<file path="src/rtl/tt_gear_status_uart_tx_pkg.sv">
// Shared constants for the gear-selector status link: LED bit positions, gear
// ASCII codes, UART state encoding and the status-to-character encoder.
package tt_maquina_pkg;

  localparam int LED_D1 = 0;
  localparam int LED_D2 = 1;
  localparam int LED_D3 = 2;
  localparam int LED_D4 = 3;
  localparam int LED_P1 = 4;
  localparam int LED_N1 = 5;
  localparam int LED_R1 = 6;

  localparam logic [7:0] GEAR_CH_P   = 8'h50;
  localparam logic [7:0] GEAR_CH_R   = 8'h52;
  localparam logic [7:0] GEAR_CH_N   = 8'h4E;
  localparam logic [7:0] GEAR_CH_D1  = 8'h31;
  localparam logic [7:0] GEAR_CH_D2  = 8'h32;
  localparam logic [7:0] GEAR_CH_D3  = 8'h33;
  localparam logic [7:0] GEAR_CH_D4  = 8'h34;
  localparam logic [7:0] GEAR_CH_BAD = 8'h3F;

  typedef enum logic [2:0] {
    UART_IDLE,
    UART_START,
    UART_DATA,
    UART_PARITY,
    UART_STOP
  } uart_state_e;

  // Anything other than exactly one active gear is reported as '?'.
  function automatic logic [7:0] gear_enc(input logic [6:0] led);
    logic [7:0] ch;
    ch = GEAR_CH_BAD;
    if ((led != 7'd0) && ((led & (led - 7'd1)) == 7'd0)) begin
      if (led[LED_R1])      ch = GEAR_CH_R;
      else if (led[LED_N1]) ch = GEAR_CH_N;
      else if (led[LED_P1]) ch = GEAR_CH_P;
      else if (led[LED_D4]) ch = GEAR_CH_D4;
      else if (led[LED_D3]) ch = GEAR_CH_D3;
      else if (led[LED_D2]) ch = GEAR_CH_D2;
      else if (led[LED_D1]) ch = GEAR_CH_D1;
    end
    return ch;
  endfunction

endpackage

</file>
<file path="src/rtl/tt_gear_status_uart_tx_if.sv">
// Status-in / UART-out signal bundle between the gear FSM side and the transmitter.
interface tt_gear_status_uart_tx_if;
  logic [6:0] led_in;
  logic       tx;
  logic       busy;

  modport master (output led_in, input tx, input busy);
  modport slave  (input led_in, output tx, output busy);
endinterface

</file>
<file path="src/rtl/tt_gear_status_uart_tx_baud_tick.sv">
// Bit-period counter: bit_done_o pulses on the last cycle of every bit while enabled.
module tt_baud_tick #(
  parameter int CLKS_PER_BIT = 87
) (
  input  logic clk,
  input  logic rst_n,
  input  logic clr_i,
  input  logic en_i,
  output logic bit_done_o
);
  localparam int CW = (CLKS_PER_BIT > 1) ? $clog2(CLKS_PER_BIT) : 1;
  localparam logic [CW-1:0] LAST = CW'(CLKS_PER_BIT - 1);

  logic [CW-1:0] cnt_q, cnt_d;

  assign bit_done_o = en_i && (cnt_q == LAST);

  always_comb begin
    cnt_d = cnt_q + CW'(1);
    if (clr_i || !en_i || bit_done_o) cnt_d = '0;
  end

  always_ff @(posedge clk) begin
    if (!rst_n) cnt_q <= '0;
    else        cnt_q <= cnt_d;
  end
endmodule

</file>
<file path="src/rtl/tt_gear_status_uart_tx.sv">
// Sends the active gear as one UART character on every status change.
// TT_GEAR_TX_PARITY_EN adds an even-parity bit (8E1); default frame is 8N1.
//
// state  | meaning
// IDLE   | line high, waiting for a status change
// START  | start bit (0)
// DATA   | 8 data bits, LSB first
// PARITY | even parity of the data byte (parity build only)
// STOP   | stop bit (1); reloads straight into START if a change is pending
module tt_gear_status_uart_tx
  import tt_maquina_pkg::*;
#(
  parameter int CLKS_PER_BIT = 87
) (
  input  logic clk,
  input  logic rst_n,
  tt_gear_status_uart_tx_if.slave bus
);
  uart_state_e state_q, state_d;
  logic [6:0]  led_q;
  logic [7:0]  data_q, data_d;
  logic [2:0]  bit_idx_q, bit_idx_d;
  logic        pending_q, pending_d;
  logic        load;
  logic        bit_done;
  logic        ev;
  logic        tx;

  assign ev = (bus.led_in != led_q);

  tt_baud_tick #(.CLKS_PER_BIT(CLKS_PER_BIT)) u_baud (
    .clk        (clk),
    .rst_n      (rst_n),
    .clr_i      (load),
    .en_i       (state_q != UART_IDLE),
    .bit_done_o (bit_done)
  );

  always_comb begin
    state_d   = state_q;
    data_d    = data_q;
    bit_idx_d = bit_idx_q;
    pending_d = pending_q;
    load      = 1'b0;
    if (ev && (state_q != UART_IDLE)) pending_d = 1'b1;
    case (state_q)
      UART_IDLE: if (ev) begin
        load    = 1'b1;
        data_d  = gear_enc(bus.led_in);
        state_d = UART_START;
      end
      UART_START: if (bit_done) begin
        bit_idx_d = 3'd0;
        state_d   = UART_DATA;
      end
      UART_DATA: if (bit_done) begin
        bit_idx_d = bit_idx_q + 3'd1;
        if (bit_idx_q == 3'd7) begin
`ifdef TT_GEAR_TX_PARITY_EN
          state_d = UART_PARITY;
`else
          state_d = UART_STOP;
`endif
        end
      end
      UART_PARITY: if (bit_done) state_d = UART_STOP;
      UART_STOP: if (bit_done) begin
        // A change in this very cycle is served by the reload, not left pending.
        if (pending_q || ev) begin
          load      = 1'b1;
          data_d    = gear_enc(bus.led_in);
          pending_d = 1'b0;
          state_d   = UART_START;
        end else begin
          state_d = UART_IDLE;
        end
      end
      default: state_d = UART_IDLE;
    endcase
  end

  always_comb begin
    tx = 1'b1;
    case (state_q)
      UART_START:  tx = 1'b0;
      UART_DATA:   tx = data_q[bit_idx_q];
      UART_PARITY: tx = ^data_q;
      default:     tx = 1'b1;
    endcase
  end

  assign bus.tx   = tx;
  assign bus.busy = (state_q != UART_IDLE);

  always_ff @(posedge clk) begin
    if (!rst_n) begin
      state_q   <= UART_IDLE;
      led_q     <= 7'h00;
      data_q    <= 8'h00;
      bit_idx_q <= 3'd0;
      pending_q <= 1'b0;
    end else begin
      state_q   <= state_d;
      led_q     <= bus.led_in;
      data_q    <= data_d;
      bit_idx_q <= bit_idx_d;
      pending_q <= pending_d;
    end
  end
endmodule

</file>
<file path="src/flat_wrapper.sv">
// flat-port wrapper written by rule: the top's interface ports become plain ports
module tt_gear_status_uart_tx_flat import tt_maquina_pkg::*;
#(
  parameter int CLKS_PER_BIT = 87
)
  (clk, rst_n, bus_led_in, bus_tx, bus_busy);
  tt_gear_status_uart_tx_if bus_i ();
  input  logic clk;
  input  logic rst_n;
  input wire logic [$bits(bus_i.led_in)-1:0] bus_led_in;
  output wire logic [$bits(bus_i.tx)-1:0] bus_tx;
  output wire logic [$bits(bus_i.busy)-1:0] bus_busy;
  assign bus_i.led_in = bus_led_in;
  assign bus_tx = bus_i.tx;
  assign bus_busy = bus_i.busy;
  tt_gear_status_uart_tx #(.CLKS_PER_BIT(CLKS_PER_BIT)) u_core (.clk(clk), .rst_n(rst_n), .bus(bus_i));
endmodule
</file>
<file path="config.mk">
export PLATFORM = ihp-sg13g2
export DESIGN_NAME = tt_gear_status_uart_tx_flat
export DESIGN_NICKNAME = d
export VERILOG_FILES = /design/src/rtl/tt_gear_status_uart_tx_pkg.sv /design/src/rtl/tt_gear_status_uart_tx_if.sv /design/src/rtl/tt_gear_status_uart_tx_baud_tick.sv /design/src/rtl/tt_gear_status_uart_tx.sv /design/src/flat_wrapper.sv
export SDC_FILE = /design/constraint.sdc
export NUM_CORES = 1
export LEC_CHECK = 0
export ABC_AREA = 0
export BUFFER_PORTS_ARGS = -buffer_cell sg13g2_buf_2
export CORE_MARGIN = 35
export CORE_UTILIZATION = 50
export CTS_CLUSTER_SIZE = 6
export DETAILED_ROUTE_END_ITERATION = 8
export PLACE_DENSITY = 0.72
export RECOVER_POWER = 100
export SETUP_SLACK_MARGIN = 0.15
export SLEW_MARGIN = 20
export SYNTH_ARGS = -nofsm -noshare
export SYNTH_HDL_FRONTEND = slang
export SYNTH_HIERARCHICAL = 1
export SYNTH_SLANG_ARGS = --single-unit
</file>
<file path="constraint.sdc">
create_clock -name clk -period 1.79 [get_ports clk]
set_input_delay 0.2685 -clock clk [delete_from_list [all_inputs] [get_ports clk]]
set_output_delay 0.2685 -clock clk [all_outputs]
set_load 0.005 [all_outputs]
</file>
<file path="ihp-sg13g2_excerpts/config.mk">
# Excerpt of ihp-sg13g2/config.mk
# The design's config.mk overrides what is set with ?=.
export DONT_USE_CELLS += \
sg13g2_lgcp_1 \
sg13g2_sighold \
sg13g2_slgcp_1 \
sg13g2_dfrbp_2
export IO_PLACER_V ?= Metal2
export IO_PLACER_H ?= Metal3
export MIN_ROUTING_LAYER    ?= Metal2
export MAX_ROUTING_LAYER    ?= Metal5
</file>
<file path="ihp-sg13g2_excerpts/tech.lef">
# Excerpt of ihp-sg13g2/lef/sg13g2_tech.lef
LAYER Metal2
  TYPE ROUTING ;
  DIRECTION VERTICAL ;
  PITCH 0.48 ;
  WIDTH 0.20 ;
END Metal2
LAYER Metal3
  TYPE ROUTING ;
  DIRECTION HORIZONTAL ;
  PITCH 0.42 ;
  WIDTH 0.20 ;
END Metal3
LAYER Metal4
  TYPE ROUTING ;
  DIRECTION VERTICAL ;
  PITCH 0.48 ;
  WIDTH 0.20 ;
END Metal4
LAYER Metal5
  TYPE ROUTING ;
  DIRECTION HORIZONTAL ;
  PITCH 0.42 ;
  WIDTH 0.20 ;
END Metal5
# Excerpt of ihp-sg13g2/lef/sg13g2_stdcell.lef
SITE CoreSite
  CLASS CORE ;
  SIZE 0.48 BY 3.78 ;
END CoreSite
</file>
<file path="ihp-sg13g2_excerpts/setRC.tcl">
# Excerpt of ihp-sg13g2/setRC.tcl
# kohm/um and pF/um, for estimates until the routed wires are extracted.
set_layer_rc -layer Metal2 -resistance 2.53519E-03 -capacitance 1.69121E-04
set_layer_rc -layer Metal3 -resistance 1.54329E-03 -capacitance 1.82832E-04
set_layer_rc -layer Metal4 -resistance 6.31424E-04 -capacitance 1.66454E-04
set_layer_rc -layer Metal5 -resistance 6.84051E-04 -capacitance 8.57431E-05
set_wire_rc -signal -resistance 2.07259E-03 -capacitance 1.73072E-04
set_wire_rc -clock -resistance 2.48603E-03 -capacitance 1.44812E-04
</file>
<file path="ihp-sg13g2_excerpts/cells.lib">
/* Excerpt of the cell library that the flow read, with its values unchanged. Cells: for some kinds
   of gate, the type with the most total area after synthesis (run 1). It also covers part of the
   worst setup path after layout (run 1). Some of that path's arcs have their delay table, in full.
   Where several tables fit an arc's edges, the slowest sets its delay; tables that set no delay on
   this path are left out. Further tables are examples, with their first few index points only.
   Other cells, attributes and tables are omitted. */
/* ihp-sg13g2/lib/sg13g2_stdcell_typ_1p20V_25C.lib */
library (sg13g2_stdcell_typ_1p20V_25C) {
  delay_model : table_lookup;
  capacitive_load_unit (1,pf);
  leakage_power_unit : "1pW";
  time_unit : "1ns";
  voltage_unit : "1V";
  nom_temperature : 25;
  nom_voltage : 1.2;
  operating_conditions (sg13g2_stdcell_typ_1p20V_25C) {
    process : 1;
    temperature : 25;
    voltage : 1.2;
  }
  power_lut_template (POWER_7x7ds1) {
    variable_1 : input_transition_time;
    variable_2 : total_output_net_capacitance;
  }
  lu_table_template (TIMING_DELAY_7x7ds1) {
    variable_1 : input_net_transition;
    variable_2 : total_output_net_capacitance;
  }
  power_lut_template (passive_POWER_7x1ds1) {
    variable_1 : input_transition_time;
  }
  cell (sg13g2_buf_1) {
    area : 7.2576;
    pin (X) {
      direction : "output";
      function : "A";
      max_capacitance : 0.3;
      timing () {
        related_pin : "A";
        timing_sense : positive_unate;
        timing_type : combinational;
        cell_rise (TIMING_DELAY_7x7ds1) {
          index_1 ("0.0186, 0.0966, 0.174, 0.3294, 0.6408, 1.263, 2.5074");
          index_2 ("0.001, 0.0234, 0.039, 0.0648, 0.108, 0.18, 0.3");
          values ( \
            "0.0497009, 0.115315, 0.158891, 0.230819, 0.350969, 0.551218, 0.884669", \
            "0.0829743, 0.149228, 0.192875, 0.26469, 0.385024, 0.585176, 0.91895", \
            "0.103788, 0.170779, 0.214343, 0.286279, 0.406452, 0.606907, 0.940268", \
            "0.132908, 0.202704, 0.246186, 0.317797, 0.437829, 0.63809, 0.971759", \
            "0.172056, 0.249008, 0.292117, 0.363637, 0.483223, 0.683356, 1.01661", \
            "0.224761, 0.315172, 0.358203, 0.429152, 0.5489, 0.747993, 1.08054", \
            "0.295565, 0.406667, 0.45348, 0.525325, 0.64542, 0.845755, 1.1786" \
          );
        }
      }
    }
    pin (A) {
      direction : "input";
      capacitance : 0.00226339;
    }
  }
  cell (sg13g2_dfrbpq_1) {
    area : 48.9888;
    cell_leakage_power : 510.516;
    pin (Q) {
      direction : "output";
      function : "IQ";
      max_capacitance : 0.3;
    }
    pin (CLK) {
      direction : "input";
      capacitance : 0.00276968;
      internal_power () {
        rise_power (passive_POWER_7x1ds1) {
          index_1 ("0.0186, 0.0966, 0.174");
          values ( \
            "0.0110468, 0.0106605, 0.0106869" \
          );
        }
      }
    }
    pin (D) {
      direction : "input";
      capacitance : 0.00141962;
    }
    pin (RESET_B) {
      direction : "input";
      capacitance : 0.00508666;
    }
    ff (IQ,IQN) {
      clear : "RESET_B'";
      clocked_on : "CLK";
      next_state : "D";
    }
  }
  cell (sg13g2_nand2b_1) {
    area : 9.072;
    pin (Y) {
      direction : "output";
      function : "!(!A_N*B)";
      max_capacitance : 0.3;
      timing () {
        related_pin : "A_N";
        timing_sense : positive_unate;
        timing_type : combinational;
        cell_rise (TIMING_DELAY_7x7ds1) {
          index_1 ("0.0186, 0.0966, 0.174, 0.3294, 0.6408, 1.263, 2.5074");
          index_2 ("0.001, 0.0234, 0.039, 0.0648, 0.108, 0.18, 0.3");
          values ( \
            "0.0520899, 0.117563, 0.161084, 0.23316, 0.35317, 0.5536, 0.887144", \
            "0.0854411, 0.151485, 0.195193, 0.267197, 0.387421, 0.587662, 0.921631", \
            "0.106475, 0.173123, 0.216762, 0.288729, 0.409, 0.609352, 0.943071", \
            "0.136113, 0.205001, 0.248552, 0.320037, 0.440378, 0.640785, 0.97438", \
            "0.176159, 0.251246, 0.294552, 0.365985, 0.48575, 0.68581, 1.01954", \
            "0.230913, 0.318409, 0.361631, 0.432675, 0.552261, 0.75204, 1.08467", \
            "0.301708, 0.409804, 0.456663, 0.529058, 0.649462, 0.848381, 1.18183" \
          );
        }
      }
    }
    pin (A_N) {
      direction : "input";
      capacitance : 0.00224218;
    }
    pin (B) {
      direction : "input";
      capacitance : 0.00302537;
    }
  }
  cell (sg13g2_nor2_1) {
    area : 7.2576;
    cell_leakage_power : 82.9235;
    pin (Y) {
      direction : "output";
      function : "!(A+B)";
      max_capacitance : 0.3;
    }
    pin (A) {
      direction : "input";
      capacitance : 0.00304068;
    }
    pin (B) {
      direction : "input";
      capacitance : 0.00291906;
    }
  }
  cell (sg13g2_o21ai_1) {
    area : 9.072;
    pin (Y) {
      direction : "output";
      function : "!((A1+A2)*B1)";
      max_capacitance : 0.3;
      timing () {
        related_pin : "B1";
        timing_sense : negative_unate;
        timing_type : combinational;
        when : "(!A1 * A2)";
        cell_fall (TIMING_DELAY_7x7ds1) {
          index_1 ("0.0186, 0.0966, 0.174, 0.3294, 0.6408, 1.263, 2.5074");
          index_2 ("0.001, 0.0234, 0.039, 0.0648, 0.108, 0.18, 0.3");
          values ( \
            "0.0305325, 0.125421, 0.189685, 0.295857, 0.473533, 0.769475, 1.2627", \
            "0.0513187, 0.164905, 0.230136, 0.336448, 0.514298, 0.81075, 1.30396", \
            "0.0623565, 0.198658, 0.268314, 0.376429, 0.554242, 0.850408, 1.34397", \
            "0.0764785, 0.250706, 0.332275, 0.450627, 0.633447, 0.929889, 1.42266", \
            "0.0946925, 0.325776, 0.429484, 0.57201, 0.778373, 1.08925, 1.58432", \
            "0.116567, 0.429012, 0.565673, 0.750947, 1.00547, 1.36629, 1.89842", \
            "0.139551, 0.558188, 0.747135, 0.995308, 1.33004, 1.78661, 2.42144" \
          );
        }
      }
    }
    pin (A1) {
      direction : "input";
      capacitance : 0.00337155;
    }
    pin (A2) {
      direction : "input";
      capacitance : 0.0033406;
    }
    pin (B1) {
      direction : "input";
      capacitance : 0.00320963;
    }
  }
  cell (sg13g2_xnor2_1) {
    area : 14.5152;
    cell_leakage_power : 194.767;
    pin (Y) {
      direction : "output";
      function : "!(A^B)";
      max_capacitance : 0.3;
      internal_power () {
        related_pin : "B";
        rise_power (POWER_7x7ds1) {
          index_1 ("0.0186, 0.0966");
          index_2 ("0.001, 0.0234, 0.039");
          values ( \
            "0.00795466, 0.0079216, 0.00774113", \
            "0.00761747, 0.00777512, 0.00773681" \
          );
        }
      }
    }
    pin (A) {
      direction : "input";
      capacitance : 0.00562179;
    }
    pin (B) {
      direction : "input";
      capacitance : 0.00508831;
    }
  }
}
</file>
== Word level (Yosys, flattened, before mapping) ==
Cells that the tools add are included.

* Register bits after elaboration: 29
* Output and inout port bits: 2
* Word-level logic and storage cells: 78

* Add/sub/neg operators: 3
* Order comparisons: 1
* Eq/ne operators: 14
* Muxes and demuxes: 34
* Bitwise gates (word level): 2
* Reduce and logical (&&, ||, !) cells: 18

{| class="wikitable"
|+ Operators by type and width
! operator !! number
|-
| $mux 8 || 10
|-
| $mux 3 || 8
|-
| $pmux 8 s2 || 1
|-
| $pmux 3 s5 || 1
|-
| $mux 1 || 9
|-
| $ne 2x2->1 const B || 4
|-
| $reduce_xor 8->1 || 1
|-
| $add 7x1->7 const B || 1
|-
| $and 7x7->7 || 1
|-
| $eq 7x7->1 const B || 1
|-
| $logic_not 7->1 || 1
|-
| $ne 7x7->1 || 1
|-
| $reduce_bool 7->1 || 1
|-
| $sub 7x1->7 const B || 1
|-
| $eq 3x2->1 const B || 2
|-
| $eq 3x3->1 const B || 2
|-
| $ne 2x1->1 const B || 3
|-
| $pmux 3 s2 || 1
|-
| $reduce_and 6->1 || 1
|-
| $lt 3x4->1 const B || 1
|-
| $mux 4 || 1
|-
| $reduce_and 4->1 || 1
|-
| $reduce_bool 2->1 || 2
|-
| $add 3x1->3 const B || 1
|-
| 12 further kinds || 16
|}

== Longest topological paths before layout ==
Gate-level depths: netlist (run 1).

* Depth in word-level cells: 11
* Gate-level depth with buffers: 12
* Mapped depth without buffers: 10

== By module ==
Netlist (run 1), hierarchy kept.

{| class="wikitable"
|+ By module, submodules not included
! module !! instances !! cells each !! area an instance (um^2) !! sequential area each (um^2)
|-
| tt_gear_status_uart_tx || 1 || 153 || 2378.5 || 1028.8
|-
| tt_baud_tick || 1 || 35 || 645.9 || 342.9
|}

== Worst setup path before layout (run 1) ==
No wires, ideal clock.

* Path kind: register to register
* From: reg u_core.state_q[1]
* To: reg u_core.u_baud.cnt_q[3]
* Arrival time: 1477 ps
* Setup slack: 192 ps
* Cell stages (with the launch flop): 13
* Period minus slack after synthesis: 1598 ps
* Cell sequence: dfrbpq_1 buf_2 nor2_1 nand2b_1 and3_1 nand2b_1 and2_1 o21ai_1 buf_2 inv_1 nand3b_1 a21o_2 nor2_1

* Longest elaborated chain between the ends: 7
* Elaborated cells between the ends (all ways): 10

{| class="wikitable"
|+ Ends and longest elaborated chain
! item !! RTL line !! RTL
|-
| from (decl) || tt_gear_status_uart_tx.sv:19 || <nowiki>uart_state_e state_q, state_d;</nowiki>
|-
| from (signal assigned) || tt_gear_status_uart_tx.sv:103 || <nowiki>state_q <= state_d;</nowiki>
|-
| $reduce_bool 3->1 || n/a ||
|-
| net bus_busy || flat_wrapper.sv:12 || <nowiki>output wire logic [$bits(bus_i.busy)-1:0] bus_busy;</nowiki>
|-
| $logic_and 1x1->1 || tt_gear_status_uart_tx_baud_tick.sv:16 || <nowiki>assign bit_done_o = en_i && (cnt_q == LAST);</nowiki>
|-
| net u_core.bit_done || tt_gear_status_uart_tx.sv:25 || <nowiki>logic bit_done;</nowiki>
|-
| $mux 1 || tt_gear_status_uart_tx.sv:67 || <nowiki>UART_STOP: if (bit_done) begin</nowiki>
|-
| $pmux 1 s2 || tt_gear_status_uart_tx.sv:46 || <nowiki>case (state_q)</nowiki>
|-
| net u_core.load || tt_gear_status_uart_tx.sv:24 || <nowiki>logic load;</nowiki>
|-
| $logic_or 1x1->1 (2 in series) || tt_gear_status_uart_tx_baud_tick.sv:20 || <nowiki>if (clr_i || !en_i || bit_done_o) cnt_d = '0;</nowiki>
|-
| $reduce_or 2->1 (no line) || n/a ||
|-
| to (signal assigned) || tt_gear_status_uart_tx_baud_tick.sv:25 || <nowiki>else cnt_q <= cnt_d;</nowiki>
|-
| to (decl) || tt_gear_status_uart_tx_baud_tick.sv:14 || <nowiki>logic [CW-1:0] cnt_q, cnt_d;</nowiki>
|}

The timed path passes the listed nets, and every way through them passes these cells.
A chain may end at the register's enable or synchronous reset.

== Final worst setup path (run 1) ==
* From: reg u_core.u_baud.cnt_q[1]
* To: reg u_core.data_q[4]

* Longest elaborated chain between the ends: 4

{| class="wikitable"
|+ Ends and longest elaborated chain
! item !! RTL line !! RTL
|-
| $eq 7x7->1 || tt_gear_status_uart_tx_baud_tick.sv:16 ||
|-
| $logic_and 1x1->1 || tt_gear_status_uart_tx_baud_tick.sv:16 ||
|-
| net u_core.bit_done || tt_gear_status_uart_tx.sv:25 ||
|-
| $ne 2x2->1 (no line) || n/a ||
|-
| $reduce_and 4->1 (no line) || n/a ||
|-
| to (signal assigned) || tt_gear_status_uart_tx.sv:105 || <nowiki>data_q <= data_d;</nowiki>
|-
| to (decl) || tt_gear_status_uart_tx.sv:21 || <nowiki>logic [7:0] data_q, data_d;</nowiki>
|}

The timed path passes the listed nets, and every way through them passes these cells.

== Use of the excerpt's cells after synthesis (run 1) ==
{| class="wikitable"
|+ Instances and area
! library cell !! number !! area of all instances (um^2)
|-
| dfrbpq_1 || 28 || 1371.7
|-
| xnor2_1 || 14 || 203.2
|-
| nor2_1 || 19 || 137.9
|-
| o21ai_1 || 10 || 90.7
|-
| nand2b_1 || 8 || 72.6
|-
| buf_1 || 3 || 21.8
|-
| types not in the excerpt (26) || 106 || 1126.5
|-
| total || 188 || 3024.4
|}

== Worst setup path after layout (run 1), arc by arc ==
Loads are pin plus wire capacitance. Wire resistance can move a delay away from a plain table lookup.

* Path kind: register to register
* Launch clock arrival: 0.1871 ns

{| class="wikitable"
|+ Arc by arc
! library cell !! timing arc !! edge in and out !! wire delay to the input (ns) !! slew at the input (ns) !! output load (pF) !! arc delay (ns)
|-
| dfrbpq_1 || CLK to Q || rise to rise || 0.0000 || 0.0440 || 0.0219 || 0.2296
|-
| nand2_1 || B to Y || rise to fall || 0.0002 || 0.0961 || 0.0067 || 0.0862
|-
| nor4_2 || C to Y || fall to rise || 0.0001 || 0.0577 || 0.0176 || 0.2037
|-
| and3_1 || C to X || rise to rise || 0.0002 || 0.2022 || 0.0196 || 0.2230
|-
| nand2b_1 || A_N to Y || rise to rise || 0.0002 || 0.0965 || 0.0059 || 0.0998
|-
| and2_1 || A to X || rise to rise || 0.0000 || 0.0470 || 0.0054 || 0.0916
|-
| o21ai_1 || B1 to Y || rise to fall || 0.0001 || 0.0360 || 0.0187 || 0.1132
|-
| a221oi_1 || C1 to Y || fall to rise || 0.0002 || 0.1258 || 0.0050 || 0.1278
|-
| buf_1 || A to X || rise to rise || 0.0000 || 0.1303 || 0.0223 || 0.1552
|-
| a221oi_1 || B2 to Y || rise to fall || 0.0003 || 0.0988 || 0.0033 || 0.0913
|}

* Arrival time: 1.6098 ns
* Required time: 1.8546 ns
* Setup slack: 0.2448 ns

==> impl_metrics.ini, run 1 <==
[routing]
drc = 0
initialDrtViolationCount = 93
routedWlPerCell_microns = 19.7
finalWirelength_microns = 4680
wl_metal4_microns = 128
first_pass_iters = 4
ant_nets = 0
route.vias.total = 1363
wl_metal3_microns = 2070
vias_per_cell = 5.75
drt-metal2-wl_microns = 2480

[critical_path]
crit_path_max_fanout = 5
end_kind = register
cp_data_required_time_ps = 1850
worst_r2r_path_depth = 9
reg2reg_from = u_core/u_baud/cnt_q[1]$_SDFF_PP0_
r2r_end = u_core/data_q[4]$_SDFFE_PN0P_
critPathKind = register to register
crit_path_start_kind = register
arrival_ps = 1610
crit_top_cell = a221oi_1
cpPeakStageDelay_ps = 230
path_cells = nand2_1, nor4_2, and3_1, nand2b_1, and2_1, o21ai_1, a221oi_1, buf_1, a221oi_1
slowest_stage = dfrbpq_1
r2r_slack_ps = 240

[logic_synthesis]
synth.distinct_cells = 32
syn_inst = 188
ys_seq_area_frac = 0.454
syn_area_per_cell_sq_um = 16.1
synthFlopType = dfrbpq_1
ys_seq_elements = 28
ys_warn_count = 5
synth_top_area_share = 0.454
ys_top_cells_by_area = dfrbpq_1 (45%), xnor2_1 (6.7%), nor2_1 (4.6%), a221oi_1 (3.8%), inv_1 (3.1%)
yosysTopAreaCell = dfrbpq_1
netlist_area_sq_um = 3020

[placement]
placed_area_sq_um = 3290
gp_congestion = 0.492
portBuffers = 10
dp_hpwl_microns = 3690
dp_slack_ps = 232

[timing]
final_max_slew_viol_count = 0
setup_viol = 0
drv_fanout = 0
rsz0062_at_grt = false
max_freq_ghz = 0.647
finalSetupTns_ps = 0
hold_viol = 0
layout_min_cycle_time_ps = 1550
fin_ws_ps = 245
tightest_slew_ps = 229
fin_worst_skew_ps = 4.48
maxSlewHeadroom = 0.909
min_period_over_period = 0.863

[die]
io_pins = 11
num_tap_cells = 0
dieArea_sq_um = 21800
die_w_microns = 148
initial_core_util = 0.545
die_h_microns = 148
core-area_sq_um = 5550
rows = 19

[worst_hold_path]
hp-start = bus_led_in[4]
worstHoldPathType = input port to register
hold_depth = 3
hold_path_end = u_core/led_q[4]$_SDFF_PN0_

[cells_and_area]
num-nets-final = 248
postLayoutCellArea_sq_um = 3400
antennaDiodeCount = 0
post-route-util = 0.612
final_cell_mix = dfrbpq_1 (28), tiehi (28), nor2_1 (19), buf_1 (18), inv_1 (17)
syn_to_final_growth_pct = 12.3
n_fill_cell = 309
drive_gt1_frac = 0.0633

[cts]
root_buffer = buf_4
ctsHoldBuffers = 0
htree_levels = 2
clk_latency_ps = 190
cts_tree = done
cts_buffers = 5
cts.sinks = 28
path_clk_slew_ps = 50
clockBufferDepth = 2

[job]
cap_viol_max_count = 0

[grt]
grt_antenna_before_repair = 0
grt_pass1_wl_microns = 7460
grt-ovfl-total = 0
grt_use_total = 0.0292
grt_pass1_vias = 1337
grt_max_degree = 9

[power_and_ir_drop]
power.density_nw_per_um2 = 361
leakagePower_nw = 145
power_w = 0.00123
irDropWorstVdd_mv = 3.81

[run_status]
status = completed
synthesized netlist by cell type, types with 5 or more instances:
master,instances
dfrbpq_1,28
nor2_1,19
inv_1,17
xnor2_1,14
nand2_1,12
o21ai_1,10
a221oi_1,8
nand2b_1,8
nor3_1,8
a22oi_1,6
and2_1,6
xor2_1,6
nand3b_1,5
worst max-delay path by stage:
stage	startpoint	to	slack [ps]
global placement	u_core/state_q[0]$_SDFFE_PN0P_	u_core/u_baud/cnt_q[2]$_SDFF_PP0_	270
CTS	u_core/state_q[0]$_SDFFE_PN0P_	u_core/u_baud/cnt_q[1]$_SDFF_PP0_	200
floorplan	u_core/state_q[1]$_SDFFE_PN0P_	u_core/u_baud/cnt_q[3]$_SDFF_PP0_	190
finish	u_core/u_baud/cnt_q[1]$_SDFF_PP0_	u_core/data_q[4]$_SDFFE_PN0P_	240
detailed placement	u_core/state_q[0]$_SDFFE_PN0P_	u_core/u_baud/cnt_q[1]$_SDFF_PP0_	230
global route	u_core/u_baud/cnt_q[5]$_SDFF_PP0_	u_core/bit_idx_q[2]$_SDFFE_PN0P_	110
layer usage:
metal,up-vias,track usage,share of wire
Metal5,-,0,0
Metal2,596,0.0695,0.53
Metal3,27,0.0491,0.44
Metal1,740,-,-
Metal4,0,0,0.027
per-stage QoR:
stage,hold slack [ps],std cells
after floorplan,263,214
after global placement,274,226
after detailed placement,279,226
after CTS,255,231
after global routing,259,237
final,260,237
report_power, final:
part	switching (W)	internal (W)
logic	0.0000659	0.0000535
clock network	0.000124	0.000103
registers	0.0000106	0.000868
final cells by class:
| type | instances | area, sq um | share of cell area |
|---|---|---|---|
| Multi-Input combinational cell | 134 | 1460 | 0.431 |
| Tie cell | 28 | 203 | 0.0598 |
| Inverter | 17 | 92.5 | 0.0272 |
| Timing Repair Buffer | 25 | 194 | 0.0572 |
| Sequential cell | 28 | 1370 | 0.404 |
| Clock buffer | 5 | 72.6 | 0.0214 |
state kept, by name, summed over array words and instances (netlist names):
register             cells
u_core/pending_q         1
u_core/bit_idx_q         3
u_core/u_baud/cnt_q      7
u_core/led_q             7
u_core/state_q           3
u_core/data_q            7
worst max-delay path: cells and delay by family, from the launching register on:
kind / cells / cell delay (ps)
DFF: 1 / 230
AOI/OAI and AO/OA: 3 / 330
and+or+nand+nor: 5 / 700
buffers and inverters: 1 / 160
logic make-up after synthesis:
logic type | after synthesis | share of synthesized area
simple gates | 80 | 0.249
compound gates | 31 | 0.116
flops | 28 | 0.454
buf+inv | 24 | 0.0564
xor+xnor | 20 | 0.0960
mux | 3 | 0.0246
other cells | 2 | 0.00480
what timing repair did:
action | CTS | global route
hold endpoints to repair | 0 | 0
setup buffers | 0 | 6
setup endpoints to repair | 0 | 11
gates resized for setup | 0 | 2
Note: power is estimated with default switching activity, not from simulation.
==> run 2: changes to the inputs <==
--- a/config.mk
+++ b/config.mk
@@ -7,6 +7,7 @@
 export LEC_CHECK = 0
 export ABC_AREA = 0
 export BUFFER_PORTS_ARGS = -buffer_cell sg13g2_buf_2
+export CORE_ASPECT_RATIO = 0.8
 export CORE_MARGIN = 35
 export CORE_UTILIZATION = 50
 export CTS_CLUSTER_SIZE = 6
==> impl_metrics.ini, run 2 (same netlist as run 1, synthesis figures left out) <==
[run_status]
status = completed

[routing]
finalWirelength_microns = 4780
first_pass_iters = 4
initialDrtViolationCount = 77
vias_per_cell = 5.79
routedWlPerCell_microns = 20.5
wl_metal3_microns = 2260
ant_nets = 0
route.vias.total = 1349
drc = 0
drt-metal2-wl_microns = 2440
wl_metal4_microns = 79

[power_and_ir_drop]
power.density_nw_per_um2 = 365
power_w = 0.00123
leakagePower_nw = 151
irDropWorstVdd_mv = 4.28

[critical_path]
crit_path_max_fanout = 6
cp_data_required_time_ps = 1860
critPathKind = register to register
worst_r2r_path_depth = 8
crit_path_start_kind = register
r2r_slack_ps = 260
arrival_ps = 1600
end_kind = register

[timing]
drv_fanout = 0
final_max_slew_viol_count = 0
hold_viol = 0
min_period_over_period = 0.856
tightest_slew_ps = 236
layout_min_cycle_time_ps = 1530
maxSlewHeadroom = 0.906
finalSetupTns_ps = 0
whs_ps = 269
fin_ws_ps = 257
setup_viol = 0
rsz0062_at_grt = false
fin_worst_skew_ps = 4.45
max_freq_ghz = 0.652

[die]
dieArea_sq_um = 21900
die_w_microns = 157
die_h_microns = 140
num_tap_cells = 0
io_pins = 11
core-area_sq_um = 5580
rows = 17
initial_core_util = 0.542

[placement]
gp_congestion = 0.479
dp_hpwl_microns = 3810
dp_slack_ps = 214
portBuffers = 10

[worst_hold_path]
hold_depth = 3
worstHoldPathType = input port to register

[grt]
grt_pass1_vias = 1365
grt_max_degree = 9
grt-ovfl-total = 0
grt_antenna_before_repair = 0
grt_use_total = 0.0294
grt_pass1_wl_microns = 7680

[cts]
cts_tree = done
cts_buffers = 5
root_buffer = buf_4
htree_levels = 2
clockBufferDepth = 2
clk_latency_ps = 190
path_clk_slew_ps = 50
cts.sinks = 28

[job]
cap_viol_max_count = 0

[cells_and_area]
syn_to_final_growth_pct = 11.2
drive_gt1_frac = 0.0558
antennaDiodeCount = 0
largestRegisters = u_core/data_q x7, u_core/led_q x7, u_core/u_baud/cnt_q x7
num-nets-final = 244
final_cell_mix = dfrbpq_1 (28), tiehi (28), nor2_1 (19), inv_1 (17), buf_1 (16)
[run 2: cell count changes in the layout (fill, tap and decap cells not counted), sizes merged]
cell  delta
buf      -4
[run 2: worst paths after layout]
path | from | endpoint
min reg2reg | u_core/pending_q$_SDFF_PN0_ | u_core/pending_q$_SDFF_PN0_
max | u_core/u_baud/cnt_q[1]$_SDFF_PP0_ | u_core/bit_idx_q[2]$_SDFFE_PN0P_
min | bus_led_in[4] | u_core/led_q[4]$_SDFF_PN0_
max reg2reg | u_core/u_baud/cnt_q[1]$_SDFF_PP0_ | u_core/bit_idx_q[2]$_SDFFE_PN0P_
[run 2: area by class of cell]
cell class              instances  area [sq um]
repair buffers                 21           161
multi-input cells             134          1460
fillers                       296          2220
tie cells                      28           203
clock buffers                   5          72.6
inverters                      17          92.5
flip-flops and latches         28          1370
[run 2: power by group]
part	internal [W]	switching (W)
combinational	0.0000509	0.0000663
sequential	0.000868	0.0000107
clock	0.000104	0.000128
[run 2: worst max-delay path: stages (launching register included)]
cell and delay, ps:
dfrbpq_1 230, nand2_1 80, nor4_2 190, and3_1 230, nor2b_1 240, nand4_1 170
o21ai_1 120, a22oi_1 80, nor2_1 70
[run 2: stage by stage]
stage                     cell area (sq um)  instances  utilization
after floorplan                        3210        214            -
after global placement                 3290        226        0.590
after detailed placement               3290        226        0.590
after CTS                              3360        231        0.603
after global routing                   3360        233        0.603
final                                  3360        233        0.603
[run 2: per-layer routing]
layer	part of all wire	vias to the layer above	global-route usage
Metal1	-	733	-
Metal2	0.51	593	0.0647
Metal3	0.47	23	0.0538
Metal4	0.017	0	0
Metal5	0	-	0
[run 2: timing repair]
action                                  4_1_cts  5_1_grt
setup buffers                                 0        2
endpoints found under the setup margin        0       10
gates resized for setup                       0        1
hold buffers                                  0        0
==> run 3: changes to the inputs <==
--- a/config.mk
+++ b/config.mk
@@ -7,12 +7,11 @@
 export LEC_CHECK = 0
 export ABC_AREA = 0
 export BUFFER_PORTS_ARGS = -buffer_cell sg13g2_buf_2
-export CORE_ASPECT_RATIO = 0.8
 export CORE_MARGIN = 35
-export CORE_UTILIZATION = 50
+export CORE_UTILIZATION = 45
 export CTS_CLUSTER_SIZE = 6
 export DETAILED_ROUTE_END_ITERATION = 8
-export PLACE_DENSITY = 0.72
+export PLACE_DENSITY = 0.66
 export RECOVER_POWER = 100
 export SETUP_SLACK_MARGIN = 0.15
 export SLEW_MARGIN = 20
==> impl_metrics.ini, run 3 (same netlist as run 1, synthesis figures left out) <==
[run_status]
status = completed

[critical_path]
arrival_ps = 1580
end_kind = register
crit_path_max_fanout = 7
crit_buf_inv = 1
cp_data_required_time_ps = 1840
crit_top_cell = nand2b_1
path_cells = nand2b_1, nor4_2, and3_1, nand2b_1, and2_1, o21ai_1, buf_1, a221oi_1
critPathKind = register to register
slowest_stage = dfrbpq_1
cpPeakStageDelay_ps = 230
crit_path_start_kind = register
crit_family = simple AND/OR/NAND/NOR gates

[cts]
clk_latency_ps = 200
path_clk_slew_ps = 50
cts_tree = done
root_buffer = buf_4
clockBufferDepth = 2
cts.sinks = 28
cts_buffers = 5
htree_levels = 2

[cells_and_area]
final_cell_mix = dfrbpq_1 (28), tiehi (28), nor2_1 (19), buf_1 (18), inv_1 (17)
largestRegisters = u_core/data_q x7, u_core/led_q x7, u_core/u_baud/cnt_q x7
drive_gt1_frac = 0.0553
antennaDiodeCount = 0
postLayoutCellArea_sq_um = 3380
syn_to_final_growth_pct = 11.7
num-nets-final = 246

[grt]
grt_pass1_vias = 1365
grt_antenna_before_repair = 0
grt_use_total = 0.0285
grt_pass1_wl_microns = 7830
grt-ovfl-total = 0
grt_max_degree = 9

[timing]
fin_ws_ps = 263
max_freq_ghz = 0.655
final_max_slew_viol_count = 0
rsz0062_at_grt = false
setup_viol = 0
drv_fanout = 0
tightest_slew_ps = 267
whs_ps = 257
hold_viol = 0
layout_min_cycle_time_ps = 1530
fin_worst_skew_ps = 7.20
finalSetupTns_ps = 0
min_period_over_period = 0.853
maxSlewHeadroom = 0.894

[placement]
placed_area_sq_um = 3290
dp_slack_ps = 156
dp_hpwl_microns = 3890
portBuffers = 10
gp_congestion = 0.498

[power_and_ir_drop]
leakagePower_nw = 183
power_w = 0.00123
power.density_nw_per_um2 = 363
irDropWorstVdd_mv = 3.47

[routing]
initialDrtViolationCount = 80
finalWirelength_microns = 4850
wl_metal3_microns = 2190
top_layer = Metal4
ant_nets = 0
drc = 0
routedWlPerCell_microns = 20.6
vias_per_cell = 5.89
first_pass_iters = 4
wl_metal4_microns = 153
drt-metal2-wl_microns = 2510
route.vias.total = 1385

[die]
die_h_microns = 152
num_tap_cells = 0
die_w_microns = 152
initial_core_util = 0.490
rows = 20
core-area_sq_um = 6170
io_pins = 11
dieArea_sq_um = 23100

[worst_hold_path]
worstHoldPathType = input port to register

[job]
cap_viol_max_count = 0
## run 3: cell types whose count changed in the layout (fill, tap and decap cells not counted)
cell	delta
buf_1	+2
## run 3: where the power goes
group | switching [W] | total, W | internal (W)
registers | 0.0000111 | 0.000879 | 0.000868
logic | 0.0000657 | 0.000117 | 0.0000515
clock network | 0.000127 | 0.000231 | 0.000103
total | 0.000204 | 0.00123 | 0.00102
## run 3: final cells by class
cell class / count / area [sq um]
Tie cell: 28 / 203
Clock buffer: 5 / 72.6
Fill cell: 360 / 2790
Inverter: 17 / 92.5
Sequential cell: 28 / 1370
Timing Repair Buffer: 23 / 176
Multi-Input combinational cell: 134 / 1460
## run 3: metrics by stage
stage,util,std cells
4_1_cts,0.548,233
3_5_place_dp,0.534,226
2_1_floorplan,-,214
5_1_grt,0.548,235
6_report,0.548,235
3_3_place_gp,0.534,226
## run 3: per-layer routing
layer	vias to the layer above	global-route usage
Metal5	-	0
Metal1	737	-
Metal3	35	0.0481
Metal4	0	0
Metal2	613	0.0680
## run 3: final timing paths
kind	from	end	slack (ps)	depth (start not counted)
max	u_core/u_baud/cnt_q[6]$_SDFF_PP0_	u_core/data_q[3]$_SDFFE_PN0P_	260	8
min	bus_led_in[4]	u_core/led_q[4]$_SDFF_PN0_	260	3
max reg2reg	u_core/u_baud/cnt_q[6]$_SDFF_PP0_	u_core/data_q[3]$_SDFFE_PN0P_	260	8
min reg2reg	u_core/pending_q$_SDFF_PN0_	u_core/pending_q$_SDFF_PN0_	300	2
## run 3: tightest hold or removal path: cells and delay by family
family | cells | cell delay [ps]
buffers and inverters | 2 | 120
AND/OR/NAND/NOR | 1 | 40
## run 3: what timing repair did
item | CTS | global route
resized for setup | 0 | 3
hold buffers | 0 | 0
setup endpoints to repair | 3 | 13
pin swaps | 0 | 1
setup buffers | 2 | 2
gates cloned | 0 | 0
